[config.mk]
export PLATFORM = asap7
export DESIGN_NAME = hazard_forward_unit_flat
export DESIGN_NICKNAME = d
export VERILOG_FILES = /design/src/rtl/hazard_forward_unit_if.sv /design/src/rtl/hazard_forward_unit.sv /design/src/flat_wrapper.sv
export SDC_FILE = /design/constraint.sdc
export NUM_CORES = 1
export LEC_CHECK = 0
export BUFFER_PORTS_ARGS = -buffer_cell BUFx4_ASAP7_75t_R
export CORE_ASPECT_RATIO = 0.5
export CORE_MARGIN = 1.2
export CORE_UTILIZATION = 48
export CORNER = WC
export DETAILED_ROUTE_END_ITERATION = 6
export GPL_TIMING_DRIVEN = 0
export PLACE_DENSITY = 0.73
export SYNTH_ARGS = -nofsm -noshare
export SYNTH_HDL_FRONTEND = slang
export SYNTH_SLANG_ARGS = --single-unit
export TNS_END_PERCENT = 50
[constraint.sdc]
# times in ps, capacitances in fF
create_clock -name i_clk -period 1070 [get_ports i_clk]
set_clock_uncertainty 20 [all_clocks]
set_input_delay 53.5 -clock i_clk [delete_from_list [all_inputs] [get_ports i_clk]]
set_output_delay 53.5 -clock i_clk [all_outputs]
set_load 5 [all_outputs]
[src/rtl/hazard_forward_unit_if.sv]
// ID-stage request and forward/stall response bundle for hazard_forward_unit.
// The pipeline front end drives the ID fields; the hazard unit returns stall and selects.
interface hazard_forward_unit_if #(
    parameter int AW             = 5,
    parameter int NUM_SRC        = 2,
    parameter int NUM_FWD_STAGES = 2
);
    localparam int SEL_W = $clog2(NUM_FWD_STAGES + 1);

    logic                       i_id_valid;
    logic [NUM_SRC*AW-1:0]      i_id_rs_addr;
    logic [NUM_SRC-1:0]         i_id_rs_used;
    logic [AW-1:0]              i_id_rd_addr;
    logic                       i_id_rd_wren;
    logic                       i_id_is_load;
    logic                       i_flush;
    logic                       i_stall_ext;
    logic                       o_stall;
    logic [NUM_SRC*SEL_W-1:0]   o_fwd_sel;

    modport master (
        output i_id_valid, i_id_rs_addr, i_id_rs_used, i_id_rd_addr,
               i_id_rd_wren, i_id_is_load, i_flush, i_stall_ext,
        input  o_stall, o_fwd_sel
    );

    modport slave (
        input  i_id_valid, i_id_rs_addr, i_id_rs_used, i_id_rd_addr,
               i_id_rd_wren, i_id_is_load, i_flush, i_stall_ext,
        output o_stall, o_fwd_sel
    );
endinterface

[src/rtl/hazard_forward_unit.sv]
// Forwarding-select and load-use stall unit with an internal in-flight destination tracker.
// Entry 0 mirrors EX; selects are computed in ID and registered so they line up with EX.
module hfu_src_sel #(
    parameter int AW         = 5,
    parameter int NUM_FWD    = 2,
    parameter int LOAD_STAGE = 2,
    parameter int SEL_W      = 2
) (
    input  logic [AW-1:0]               src,
    input  logic                        used,
    input  logic [NUM_FWD-1:0]          wr_hit,
    input  logic [NUM_FWD-1:0][AW-1:0]  rd_vec,
    input  logic [NUM_FWD-1:0]          ld_flag,
    output logic [SEL_W-1:0]            sel,
    output logic                        load_hit
);
    // Scan oldest to youngest so the youngest matching writer overrides.
    always_comb begin
        sel      = '0;
        load_hit = 1'b0;
        if (used) begin
            for (int j = NUM_FWD - 1; j >= 0; j--) begin
                if (wr_hit[j] && rd_vec[j] == src) begin
                    sel      = SEL_W'(j + 1);
                    load_hit = ld_flag[j] && (j + 1 < LOAD_STAGE);
                end
            end
        end
    end
endmodule

module hazard_forward_unit #(
    parameter int AW             = 5,
    parameter int NUM_SRC        = 2,
    parameter int NUM_FWD_STAGES = 2,
    parameter int LOAD_STAGE     = 2
) (
    input  logic                  i_clk,
    input  logic                  i_rst_n,
    hazard_forward_unit_if.slave  bus
);
    localparam int SEL_W = $clog2(NUM_FWD_STAGES + 1);

    typedef struct packed {
        logic          valid;
        logic [AW-1:0] rd;
        logic          wren;
        logic          is_load;
    } entry_t;

    entry_t [NUM_FWD_STAGES-1:0]          trk;
    entry_t                               id_ent;
    logic   [NUM_FWD_STAGES-1:0]          wr_hit;
    logic   [NUM_FWD_STAGES-1:0]          ld_flag;
    logic   [NUM_FWD_STAGES-1:0][AW-1:0]  rd_vec;
    logic   [NUM_SRC-1:0][SEL_W-1:0]      sel_nxt;
    logic   [NUM_SRC-1:0][SEL_W-1:0]      sel_q;
    logic   [NUM_SRC-1:0]                 ld_hit;

    // x0 is never a writer, so a read of x0 can never pick up a forward.
    for (genvar j = 0; j < NUM_FWD_STAGES; j++) begin : g_trk
        assign wr_hit[j]  = trk[j].valid & trk[j].wren & (trk[j].rd != '0);
        assign rd_vec[j]  = trk[j].rd;
        assign ld_flag[j] = trk[j].is_load;
    end

    for (genvar k = 0; k < NUM_SRC; k++) begin : g_src
        hfu_src_sel #(
            .AW(AW), .NUM_FWD(NUM_FWD_STAGES), .LOAD_STAGE(LOAD_STAGE), .SEL_W(SEL_W)
        ) u_src (
            .src      (bus.i_id_rs_addr[k*AW +: AW]),
            .used     (bus.i_id_rs_used[k]),
            .wr_hit   (wr_hit),
            .rd_vec   (rd_vec),
            .ld_flag  (ld_flag),
            .sel      (sel_nxt[k]),
            .load_hit (ld_hit[k])
        );
    end

    assign id_ent = '{valid: bus.i_id_valid, rd: bus.i_id_rd_addr,
                      wren: bus.i_id_rd_wren, is_load: bus.i_id_is_load};

    assign bus.o_stall   = bus.i_id_valid & ~bus.i_flush & (|ld_hit);
    assign bus.o_fwd_sel = sel_q;

    always_ff @(posedge i_clk) begin
        if (!i_rst_n) begin
            trk   <= '0;
            sel_q <= '0;
        end else if (!bus.i_stall_ext) begin
            if (bus.i_flush) begin
                // ID and EX are killed; MEM and beyond keep draining.
                for (int j = 2; j < NUM_FWD_STAGES; j++) trk[j] <= trk[j-1];
                trk[1] <= '0;
                trk[0] <= '0;
                sel_q  <= '0;
            end else begin
                for (int j = 1; j < NUM_FWD_STAGES; j++) trk[j] <= trk[j-1];
                trk[0] <= bus.o_stall ? '0 : id_ent;
                sel_q  <= (bus.o_stall || !bus.i_id_valid) ? '0 : sel_nxt;
            end
        end
    end
endmodule

[src/flat_wrapper.sv]
// flat-port wrapper written by rule: the top's interface ports become plain ports
module hazard_forward_unit_flat 
#(
    parameter int AW             = 5,
    parameter int NUM_SRC        = 2,
    parameter int NUM_FWD_STAGES = 2,
    parameter int LOAD_STAGE     = 2
)
  (i_clk, i_rst_n, bus_i_id_valid, bus_i_id_rs_addr, bus_i_id_rs_used, bus_i_id_rd_addr, bus_i_id_rd_wren, bus_i_id_is_load, bus_i_flush, bus_i_stall_ext, bus_o_stall, bus_o_fwd_sel);
  hazard_forward_unit_if #(.AW(AW), .NUM_SRC(NUM_SRC), .NUM_FWD_STAGES(NUM_FWD_STAGES)) bus_i ();
  input  logic i_clk;
  input  logic i_rst_n;
  input wire logic [$bits(bus_i.i_id_valid)-1:0] bus_i_id_valid;
  input wire logic [$bits(bus_i.i_id_rs_addr)-1:0] bus_i_id_rs_addr;
  input wire logic [$bits(bus_i.i_id_rs_used)-1:0] bus_i_id_rs_used;
  input wire logic [$bits(bus_i.i_id_rd_addr)-1:0] bus_i_id_rd_addr;
  input wire logic [$bits(bus_i.i_id_rd_wren)-1:0] bus_i_id_rd_wren;
  input wire logic [$bits(bus_i.i_id_is_load)-1:0] bus_i_id_is_load;
  input wire logic [$bits(bus_i.i_flush)-1:0] bus_i_flush;
  input wire logic [$bits(bus_i.i_stall_ext)-1:0] bus_i_stall_ext;
  output wire logic [$bits(bus_i.o_stall)-1:0] bus_o_stall;
  output wire logic [$bits(bus_i.o_fwd_sel)-1:0] bus_o_fwd_sel;
  assign bus_i.i_id_valid = bus_i_id_valid;
  assign bus_i.i_id_rs_addr = bus_i_id_rs_addr;
  assign bus_i.i_id_rs_used = bus_i_id_rs_used;
  assign bus_i.i_id_rd_addr = bus_i_id_rd_addr;
  assign bus_i.i_id_rd_wren = bus_i_id_rd_wren;
  assign bus_i.i_id_is_load = bus_i_id_is_load;
  assign bus_i.i_flush = bus_i_flush;
  assign bus_i.i_stall_ext = bus_i_stall_ext;
  assign bus_o_stall = bus_i.o_stall;
  assign bus_o_fwd_sel = bus_i.o_fwd_sel;
  hazard_forward_unit #(.AW(AW), .NUM_SRC(NUM_SRC), .NUM_FWD_STAGES(NUM_FWD_STAGES), .LOAD_STAGE(LOAD_STAGE)) u_core (.i_clk(i_clk), .i_rst_n(i_rst_n), .bus(bus_i));
endmodule
==> summary.txt, run 1 <==
Run status
  • Status: completed

Detailed routing
  • WL/cell: 1.754 um
  • Avg Vias per Cell: 6.548
  • Routed Antenna Nets: 0
  • M2 WL: 151 um
  • M4 routed WL: 29 um
  • DRC: 0
  • M3 WL: 150 um
  • TritonRoute pass-1 iters: 3
  • Final wirelength: 349 um
  • DRT iter0 DRCs: 30
  • Vias: 1,303

Worst setup path
  • WP data arrival: 544 ps
  • Crit start category: flop
  • CP Capture Type: output port
  • Critical path cell sequence: AND5x1 -> OR5x1 -> OR5x1 -> AO211x2 -> INVx1 -> BUFx4
  • R2r worst-path depth: 6
  • Critical Path Most Common Cell: OR5x1
  • R2r setup slk: 557 ps
  • Critical-path maximum fanout: 8
  • Req. time, crit path: 997 ps
  • Kind of critical path: flop to output port
  • Worst r2r dst: u_core.rd_vec[2]
  • Worst r2r src: u_core.rd_vec[1]
  • Critical-path top delay cell: DFFHQNx1
  • Slowest stage delay, CP: 122 ps

Synthesis
  • Netlist cell types: 21
  • Ys Warns: 1
  • Post-synthesis register bit count: 19
  • Syn_area_per_cell: 0.1251 sq um
  • Mapped Area: 17.26 sq um
  • Cells after Synth: 138
  • Sequential area share after synthesis: 32.09%
  • Synthesized net count: 162

Power and ir drop
  • Combinational power share: 19.8%
  • Clk network pwr share: 30.5%
  • Net Sw Frac: 24.34%
  • VDD IR max: 433.4 uV
  • PwrDens: 1652 nW/um^2
  • Sequential share of power: 49.6%
  • Pleak: 272.8 nW
  • Switching Power: 0.008572 mW
  • Internal Pwr Total: 0.02637 mW

Clock network
  • Clk sink count: 19
  • CTS Hold Bufs: 0
  • CTS tree: done
  • Root buf cell: BUFx2
  • H-tree levels: 1
  • Worst-Skew Late Latency: 71 ps
  • Resized Gates After CTS: 0
  • CTS Buf Count: 3
  • Clk slew on worst S/H paths: 57 ps
  • CTS max path bufs: 2
  • Setup bufs post-CTS: 0

Timing
  • Final Max Slew Viols: 0
  • Slew margin rel.: 60.26%
  • Fmax: 1.619 GHz
  • Worst-Margin Slew: 127.2 ps
  • RSZ-0062 raised after global routing: false
  • Fin Setup TNS: 0 ps
  • Final Hold Vio Count: 0
  • Setup WS post-layout: 452.2 ps
  • Tcrit/Tclk final: 57.74%
  • Final min period: 617.8 ps
  • Hold Slack: 40.07 ps
  • Endpoints failing setup: 0

Place
  • Placed instance area: 20.89 sq um
  • IO Port Bufs: 27
  • Placer Congestion: 0.5539
  • Detailed Place HPWL: 276.7 um
  • Placement Setup Slack: 543.8 ps

Floorplanning
  • Vert. Die Dim: 6.641 um
  • Die area: 72.26 sq um
  • Die W: 10.88 um
  • Initial core utilization: 50.60%
  • Site Rows: 15
  • Ports: 29
  • Core ar.: 34.12 sq um

Global route
  • Global routing usage on M2: 14.04%
  • Global-route usage over all layers: 6.237%
  • M3 usage: 11.78%
  • Gr busiest metal: M2
  • M4 Usage GRT: 2.397%
  • First-pass GRT wire length: 577 um
  • GRT overflow: 0
  • Largest net degree at the start of global routing: 12
  • Vias in the first global route: 1,295

Final layout
  • Number of fillers in the final layout: 174
  • N_diodes: 0
  • Area delta synth->final: 23.48%
  • Share of layout cells above drive strength 1: 42.60%
  • Final Util: 62.48%
  • Design Area, Final: 21.32 sq um
  • Nets: 194

Worst hold path
  • Hold Startpoint: bus_i_id_rs_used[1]
  • Hold endpoint: u_core.bus.o_fwd_sel[3]
  • Worst min path class: input pin to flop
  • Hold Path Depth: 4

Job
  • Maxcap violations: 0
cells in the mapped netlist (all sizes together):
| cell | n | area (sq um) |
|---|---|---|
| AO211 | 1 | 0.2333 |
| OR4 | 1 | 0.1021 |
| AND4 | 4 | 0.4082 |
| XOR2 | 10 | 1.604 |
| OR5 | 3 | 0.3499 |
| NOR2 | 9 | 0.7873 |
| AO21 | 3 | 0.2624 |
| AND3 | 14 | 1.225 |
| OA21 | 7 | 0.7144 |
| XNOR2 | 10 | 1.648 |
| AO32 | 8 | 0.9331 |
| AND2 | 2 | 0.1750 |
| OR2 | 1 | 0.08748 |
| OR3 | 10 | 0.8748 |
| INV | 18 | 0.7873 |
| BUF | 13 | 0.9477 |
| DFFHQN | 19 | 5.540 |
| AND5 | 1 | 0.1166 |
| OAI22 | 2 | 0.2916 |
| NAND2 | 2 | 0.1750 |
how the worst max path moves through the flow:
stage / startpoint / to / cells after the start
finish: u_core.rd_vec[1] / bus_o_stall / 6
global route: u_core.rd_vec[4] / bus_o_stall / 6
CTS: u_core.rd_vec[4] / bus_o_stall / 6
detailed placement: u_core.rd_vec[4] / bus_o_stall / 6
global placement: u_core.rd_vec[4] / bus_o_stall / 6
floorplan: u_core.rd_vec[1] / bus_o_stall / 5
final cells by class:
type,instances,area [sq um],share of cell area (%)
Clock buffer,4,0.4228,1.984
Inverter,18,0.7873,3.694
Tap cell,30,0.8748,4.104
Timing Repair Buffer,27,2.756,12.93
Multi-Input combinational cell,88,9.987,46.85
Buffer,13,0.9477,4.446
Sequential cell,19,5.540,25.99
power groups by stage:
stage | Sequential (mW) | Clock [mW] | Combinational (mW)
2_1_floorplan | 0.0181 | 0 | 0.00446
3_3_place_gp | 0.0182 | 0 | 0.00688
3_5_place_dp | 0.0182 | 0 | 0.00694
4_1_cts | 0.0175 | 0.0107 | 0.00696
5_1_grt | 0.0175 | 0.0113 | 0.00729
6_report | 0.0175 | 0.0108 | 0.00698
logic make-up (layout without fill, tap and decap cells):
| kind of cell | count (synthesis) | in the layout | synth area share, % |
|---|---|---|---|
| AOI/OAI and AO/OA | 21 | 21 | 14.10 |
| and+or+nand+nor | 47 | 47 | 24.92 |
| xor gates and xnor gates | 20 | 20 | 18.83 |
| buffers and inverters | 31 | 62 | 10.05 |
| DFF | 19 | 19 | 32.09 |
sequential cells by signal, summed over array words and instances, names as in the netlist:
name / flops
u_core.ld_flag: 1
u_core.bus.o_fwd_sel: 4
u_core.rd_vec: 10
u_core.trk: 4
layout by cell type (no fill, tap or decap):
master,count
BUFx4,27
DFFHQNx1,19
INVx1,18
BUFx2,16
AND3x1,14
OR3x1,10
XOR2x2,10
NOR2x1,9
AO32x1,8
XNOR2x2,7
OA21x2,7
AND4x1,4
XNOR2x1,3
OR5x1,3
AO21x1,3
NAND2x1,2
OAI22x1,2
AND2x2,2
AND5x1,1
AO211x2,1
OR2x2,1
OR4x1,1
BUFx10,1
layer usage:
metal / share of wire [%] / vias to the layer above
M7: 0 / -
M6: 0 / 0
M5: 4.9 / 0
M4: 8.3 / 23
M3: 43 / 81
M2: 43 / 674
M1: - / 525
metrics by stage:
stage	instances	power, mW
2_1_floorplan	138	0.02252
4_1_cts	199	0.03512
3_3_place_gp	195	0.02507
3_5_place_dp	195	0.02513
6_report	199	0.03521
5_1_grt	199	0.03609
critical path: cells and delay by family, from the launching register on:
kind / cells / cell delay [ps]
buf+inv: 2 / 60
flops: 1 / 122
simple gates: 3 / 235
compound gates: 1 / 54
(Power assumes the default switching activity.)
==> run 2: changes to the inputs <==
--- a/config.mk
+++ b/config.mk
@@ -5,6 +5,7 @@
 export SDC_FILE = /design/constraint.sdc
 export NUM_CORES = 1
 export LEC_CHECK = 0
+export ABC_AREA = 1
 export BUFFER_PORTS_ARGS = -buffer_cell BUFx4_ASAP7_75t_R
 export CORE_ASPECT_RATIO = 0.5
 export CORE_MARGIN = 1.2
@@ -12,7 +13,7 @@
 export CORNER = WC
 export DETAILED_ROUTE_END_ITERATION = 6
 export GPL_TIMING_DRIVEN = 0
-export PLACE_DENSITY = 0.73
+export PLACE_DENSITY = 0.74
 export SYNTH_ARGS = -nofsm -noshare
 export SYNTH_HDL_FRONTEND = slang
 export SYNTH_SLANG_ARGS = --single-unit
==> constraint.sdc (replaced) <==
# times in ps, capacitances in fF
create_clock -name i_clk -period 500 [get_ports i_clk]
set_clock_uncertainty 20 [all_clocks]
set_input_delay 25 -clock i_clk [delete_from_list [all_inputs] [get_ports i_clk]]
set_output_delay 25 -clock i_clk [all_outputs]
set_load 5 [all_outputs]
==> summary.txt, run 2 <==
Worst setup path
  • Critical-path maximum fanout: 3 (-5)
  • CP Capture Point: bus_o_stall
  • R2r setup slk: 38 ps (-519 ps)
  • WP data arrival: 432 ps (-112 ps)
  • Worst path depth: 8 (+2)
  • Worst r2r src: u_core.rd_vec[2]
  • Crit path launch: u_core.rd_vec[2]
  • Critical-path top delay cell: DFFHQNx1
  • Req. time, crit path: 455 ps (-542 ps)
  • Critical path cell sequence: BUFx3 -> XNOR2x2 -> NOR3x2 -> NAND3x2 -> NOR2x2 -> OAI21x1 -> INVx1 -> BUFx4
  • Top delay family on crit path: buffers and inverters
  • Slowest stage delay, CP: 96 ps (-25 ps)
  • Worst r2r dst: u_core.bus.o_fwd_sel[1]
  • WP buf/inv: 3 (+1)
  • R2r worst-path depth: 9 (+3)
  • Kind of critical path: flop to output port
  • CP Capture Type: output port
  • Crit start category: flop

Clock network
  • Root buf cell: BUFx2
  • H-tree levels: 1 (unchanged)
  • Clk sink count: 19 (unchanged)
  • Worst-Skew Late Latency: 67 ps (-3 ps)
  • Clk slew on worst S/H paths: 50 ps (-7 ps)
  • CTS Buf Count: 3 (unchanged)
  • CTS max path bufs: 2 (unchanged)
  • CTS tree: done

Timing
  • Fin Setup TNS: 0 ps (unchanged)
  • Endpoints failing setup: 0 (unchanged)
  • Slew margin rel.: 69.35% (+9.1 points)
  • Final min period: 477.1 ps
  • Tcrit/Tclk final: 95.41%
  • Final Max Slew Viols: 0 (unchanged)
  • RSZ-0062 raised after global routing: false
  • Final Hold Vio Count: 0 (unchanged)
  • Fmax: 2.096 GHz
  • Worst-Margin Slew: 98.08 ps (-29.10 ps)

Final layout
  • Commonest non-fill, non-tap cell in the layout: BUFx4
  • Max reg flops: 10 (unchanged)
  • Area delta synth->final: 27.66%
  • Number of fillers in the final layout: 213 (+22%)
  • N_diodes: 0 (unchanged)
  • Register area: 5.540 sq um (unchanged)
  • Nets: 228 (+18%)
  • Most frequent cells in the layout: 28 x BUFx4, 27 x INVx1, 25 x BUFx2
  • Final Util: 64.60% (+2.1 points)
  • Share of layout cells above drive strength 1: 43.84% (+1.2 points)
  • Area occupied by multi-input gates: 12.48 sq um (+25%)

Power and ir drop
  • PwrDens: 2865 nW/um^2 (+73%)
  • VDD IR max: 831.2 uV (+92%)
  • Pleak: 305.3 nW (+12%)
  • Tot Pwr: 0.07209 mW (+100%)

Place
  • IO Port Bufs: 28 (+3.7%)
  • Detailed Place HPWL: 293.8 um (+6.2%)
  • Placer Congestion: 0.5540 (about the same)

Run status
  • Status: completed

Synthesis
  • Largest family of logic cells by synthesized area: simple AND/OR/NAND/NOR gates
  • Synthesized net count: 176 (+8.6%)
  • Mapped Area: 19.71 sq um (+14%)
  • Most common cell in the netlist: INVx1
  • Synth area leaders: DFFHQNx1 28%, NAND3x1 11%, AOI21x1 8.9%, XNOR2x2 8.1%, NAND2x1 7.1%
  • Netlist cell types: 20 (-4.8%)
  • Simple-Gate Fraction of Synth Area: 33.51% (+8.6 points)
  • Syn_area_per_cell: 0.1297 sq um (+3.7%)
  • Post-synth top cells: 27 x INVx1, 19 x DFFHQNx1, 16 x NAND2x1, 15 x AOI21x1, 14 x NAND3x1
  • Ys Warns: 1 (unchanged)
  • Xor/xnor share of the synthesized area: 14.64% (-4.2 points)
  • Synth top area share: 28.11% (-4.0 points)
  • Post-synthesis register bit count: 19 (unchanged)
  • Prevailing post-synth register cell: DFFHQNx1
  • Post-synthesis compound-gate area fraction: 15.16% (+1.1 points)
  • Sequential area share after synthesis: 28.11% (-4.0 points)
  • Post-synth top area cell: DFFHQNx1
  • Cells after Synth: 152 (+10%)
  • FFs w/ async S/R, synth: 0% (unchanged)
  • Adder-Cell Fraction of Synth Area: 0% (unchanged)

Global route
  • Vias in the first global route: 1,372 (+5.9%)
  • First-pass GRT wire length: 603 um (+4.5%)
  • Largest net degree at the start of global routing: 11 (-1)
  • Global-route usage over all layers: 5.854% (-0.38 points)
  • GRT overflow: 0 (unchanged)

Detailed routing
  • Routed Antenna Nets: 0 (unchanged)
  • DRC: 0 (unchanged)
  • DRT iter0 DRCs: 16 (-47%)
  • M4 routed WL: 26 um (-10%)
  • Final wirelength: 366 um (+4.9%)
  • Vias: 1,392 (+6.8%)
  • M2 WL: 159 um (+5.3%)
  • TritonRoute pass-1 iters: 3 (unchanged)
  • Avg Vias per Cell: 5.923 (-9.5%)
  • M3 WL: 160 um (+6.7%)
  • WL/cell: 1.557 um (-11%)

Floorplanning
  • Site Rows: 16 (+1)
  • Initial core utilization: 50.60% (about the same)
  • Core ar.: 38.96 sq um (+14%)
  • Die area: 79.44 sq um (+9.9%)
  • Die W: 11.46 um (+5.3%)
  • Vert. Die Dim: 6.931 um (+4.4%)
  • Ports: 29 (unchanged)

Job
  • Maxcap violations: 0 (unchanged)

Worst hold path
  • Worst min path class: input pin to flop
[run 2: how the worst min path moves through the flow]
stage / start / end / slack (ps) / cells past startpoint
after floorplan: i_rst_n / u_core.rd_vec[5] / 16 / 1
after global placement: bus_i_id_rd_addr[3] / u_core.rd_vec[3] / 62 / 3
after detailed placement: bus_i_id_rd_addr[3] / u_core.rd_vec[3] / 63 / 3
after CTS: i_rst_n / u_core.trk[15] / 7 / 3
after global routing: bus_i_id_rd_addr[2] / u_core.rd_vec[2] / 4 / 4
final: bus_i_id_rd_wren / u_core.trk[1] / 8 / 4
[run 2: kinds of logic (layout without fill, tap and decap cells)]
family          count (synthesis)  count (layout)
flops                          19              19
compound gates                 25              25
buf+inv                        33              84
xor+xnor                       18              18
simple gates                   57              57
[run 2: through the flow]
stage	setup WS (ps)	cells	instance area, sq um	hold slack [ps]
after detailed placement	29.29	212	23.50	62.73
after CTS	4.799	230	24.82	6.587
after global placement	33.74	212	23.50	61.71
final	22.94	235	25.17	8.469
after global routing	3.105	235	25.17	3.733
after floorplan	90.02	152	19.71	15.93
[run 2: area by class of cell]
type | instances | share of cell area (%)
well taps | 32 | 3.708
plain buffers | 5 | 1.448
flip-flops and latches | 19 | 22.02
clock buffers | 4 | 1.159
inverters | 27 | 4.693
multi-input cells | 100 | 49.59
repair buffers | 48 | 17.38
[run 2: power by group]
| group | leakage, nW | switching (mW) | internal, mW |
|---|---|---|---|
| sequential | 48.7 | 0.000658 | 0.0361 |
| clock | 3.77 | 0.0105 | 0.00635 |
| combinational | 253 | 0.00795 | 0.0102 |
[run 2: worst register-to-register path, delay by kind of cell (launching register included)]
kind,cells,stage delay [ps]
xor gates and xnor gates,1,51
AOI/OAI and AO/OA,2,52
DFF,1,96
buffers and inverters,2,112
and+or+nand+nor,4,109
[run 2: layer usage]
| layer | share of wire, % | up-vias | track usage (%) |
|---|---|---|---|
| M1 | - | 583 | - |
| M2 | 43 | 733 | 13.05 |
| M3 | 44 | 57 | 10.93 |
| M4 | 7.1 | 19 | 2.086 |
| M5 | 5.2 | 0 | 2.545 |
| M6 | 0 | 0 | 0 |
| M7 | 0 | - | 0 |
[run 2: repair_timing]
item	in CTS	in global routing
pin swaps	2	5
setup buffers	5	6
resized for setup	0	1
hold endpoints to repair	14	0
endpoints found under the setup margin	1	2
hold buffers	9	0
==> run 3: changes to the inputs <==
--- a/config.mk
+++ b/config.mk
@@ -11,8 +11,9 @@
 export CORE_MARGIN = 1.2
 export CORE_UTILIZATION = 48
 export CORNER = WC
+export CTS_BUF_LIST = BUFx4_ASAP7_75t_R BUFx8_ASAP7_75t_R
 export DETAILED_ROUTE_END_ITERATION = 6
-export GPL_TIMING_DRIVEN = 0
+export GPL_TIMING_DRIVEN = 1
 export PLACE_DENSITY = 0.74
 export SYNTH_ARGS = -nofsm -noshare
 export SYNTH_HDL_FRONTEND = slang
==> summary.txt, run 3 (synthesis results as in run 2) <==
Run status
  • Status: completed

Worst setup path
  • Kind of critical path: flop to flop
  • Crit start category: flop
  • WP data arrival: 500 ps (+68 ps)
  • Critical-path top delay cell: DFFHQNx1
  • Req. time, crit path: 531 ps (+76 ps)
  • WP buf/inv: 2 (-1)
  • Slowest stage delay, CP: 104 ps (+8 ps)
  • CP Capture Type: flop
  • Critical path cell sequence: AND3x1 -> AOI21x1 -> NAND3x1 -> NOR2x1 -> OAI21x1 -> BUFx2 -> BUFx2 -> NAND3x1 -> AOI21x1
  • Top delay family on crit path: simple AND/OR/NAND/NOR gates
  • Critical-path maximum fanout: 5 (+2)

Power and ir drop
  • PwrDens: 3154 nW/um^2 (+10%)
  • Pleak: 284.6 nW (-6.8%)
  • VDD IR max: 1318 uV (+59%)

Global route
  • GRT overflow: 0 (unchanged)
  • First-pass GRT wire length: 585 um (-3.0%)
  • Largest net degree at the start of global routing: 22 (+11)
  • Vias in the first global route: 1,314 (-4.2%)
  • Global-route usage over all layers: 5.740% (-0.11 points)

Final layout
  • Share of layout cells above drive strength 1: 39.68% (-4.2 points)
  • Nets: 214 (-6.1%)
  • N_diodes: 0 (unchanged)
  • Commonest non-fill, non-tap cell in the layout: BUFx4
  • Area delta synth->final: 22.78%
  • Max reg flops: 10 (unchanged)
  • Most frequent cells in the layout: 32 x BUFx4, 27 x INVx1, 19 x DFFHQNx1

Place
  • Placement Setup Slack: 53.50 ps (+24.21 ps)
  • Placer Congestion: 0.5674 (+2.4%)
  • Detailed Place HPWL: 299.4 um (+1.9%)
  • IO Port Bufs: 28 (unchanged)

Detailed routing
  • M4 routed WL: 30 um (+15%)
  • Top Metal Used: M5
  • M3 WL: 169 um (+5.6%)
  • Final wirelength: 370 um (+1.1%)
  • Avg Vias per Cell: 6.113 (+3.2%)
  • TritonRoute pass-1 iters: 2 (-1)
  • DRC: 0 (unchanged)
  • Vias: 1,351 (-2.9%)
  • Routed Antenna Nets: 0 (unchanged)
  • M2 WL: 153 um (-3.8%)
  • WL/cell: 1.674 um (+7.5%)
  • DRT iter0 DRCs: 19 (+3)

Floorplanning
  • Die W: 11.46 um (unchanged)
  • Vert. Die Dim: 6.931 um (unchanged)
  • Ports: 29 (unchanged)
  • Initial core utilization: 50.60% (unchanged)
  • Site Rows: 16 (unchanged)
  • Core ar.: 38.96 sq um (unchanged)
  • Die area: 79.44 sq um (unchanged)

Clock network
  • CTS Buf Count: 3 (unchanged)
  • Resized Gates After CTS: 0 (unchanged)
  • Clk slew on worst S/H paths: 33 ps (-17 ps)
  • CTS max path bufs: 2 (unchanged)
  • CTS tree: done
  • H-tree levels: 1 (unchanged)
  • Clk sink count: 19 (unchanged)
  • Worst-Skew Late Latency: 74 ps (+6 ps)
  • Root buf cell: BUFx4

Timing
  • Tcrit/Tclk final: 93.81% (-1.6 points)
  • Final Hold Vio Count: 0 (unchanged)
  • Final Max Slew Viols: 0 (unchanged)
  • Setup WS post-layout: 30.94 ps (+8.001 ps)
  • Worst-Margin Slew: 223.2 ps (+125.1 ps)
  • Hold Slack: 5.494 ps (-2.974 ps)
  • Fin Setup TNS: 0 ps (unchanged)
  • Final min period: 469.1 ps (-8.001 ps)
  • Slew margin rel.: 30.26% (-39 points)
  • Fmax: 2.132 GHz (+1.7%)
  • Endpoints failing setup: 0 (unchanged)
  • RSZ-0062 raised after global routing: false

Worst hold path
  • Worst min path class: input pin to flop

Job
  • Maxcap violations: 0 (unchanged)
## run 3: cell count changes in the layout (fill, tap and decap cells not counted), sizes merged
cell | before | now
BUF | 57 | 43
## run 3: power breakdown
group	leakage [nW]	switching, mW	total, mW	internal, mW
logic	229	0.00766	0.0173	0.00944
registers	48.7	0.000719	0.0370	0.0362
clock network	6.60	0.0108	0.0220	0.0112
## run 3: what timing repair did
action / 4_1_cts / 5_1_grt
setup endpoints to repair: 0 / 1
setup buffers: 0 / 1
endpoints found under the hold margin: 14 / 0
hold buffers: 8 / 0
## run 3: stage by stage
step | area, sq um | power (mW) | std cells | util [%]
global placement | 23.14 | 0.05483 | 208 | 59.39
CTS | 24.13 | 0.07668 | 220 | 61.94
detailed placement | 23.14 | 0.05493 | 208 | 59.39
floorplan | 19.71 | 0.04948 | 152 | -
global route | 24.20 | 0.07844 | 221 | 62.13
finish | 24.20 | 0.07633 | 221 | 62.13
## run 3: area by class of cell
| cell class | instances | area (sq um) |
|---|---|---|
| repair buffers | 39 | 3.660 |
| flip-flops and latches | 19 | 5.540 |
| well taps | 32 | 0.9331 |
| clock buffers | 4 | 0.4082 |
| fillers | 225 | 14.76 |
| inverters | 27 | 1.181 |
| multi-input cells | 100 | 12.48 |
## run 3: tightest hold or removal path, cell delays in order
cell     delay, ps
BUFx2           23
BUFx4           38
NAND3x1         22
AOI21x1         14
## run 3: final timing paths
check,start,endpoint,slack (ps),depth (start not counted)
worst max-delay path,u_core.rd_vec[2],u_core.rd_vec[1],31,9
worst min-delay path,bus_i_id_is_load,u_core.ld_flag[0],5,4
worst max register to register,u_core.rd_vec[2],u_core.rd_vec[1],31,9
worst min register to register,u_core.bus.o_fwd_sel[2],u_core.bus.o_fwd_sel[2],79,3
## run 3: metal layers
metal | vias to the layer above | global-route usage (%)
M4 | 19 | 2.086
M1 | 554 | -
M3 | 59 | 11.16
M2 | 719 | 12.74
M5 | 0 | 1.909
M7 | - | 0
M6 | 0 | 0
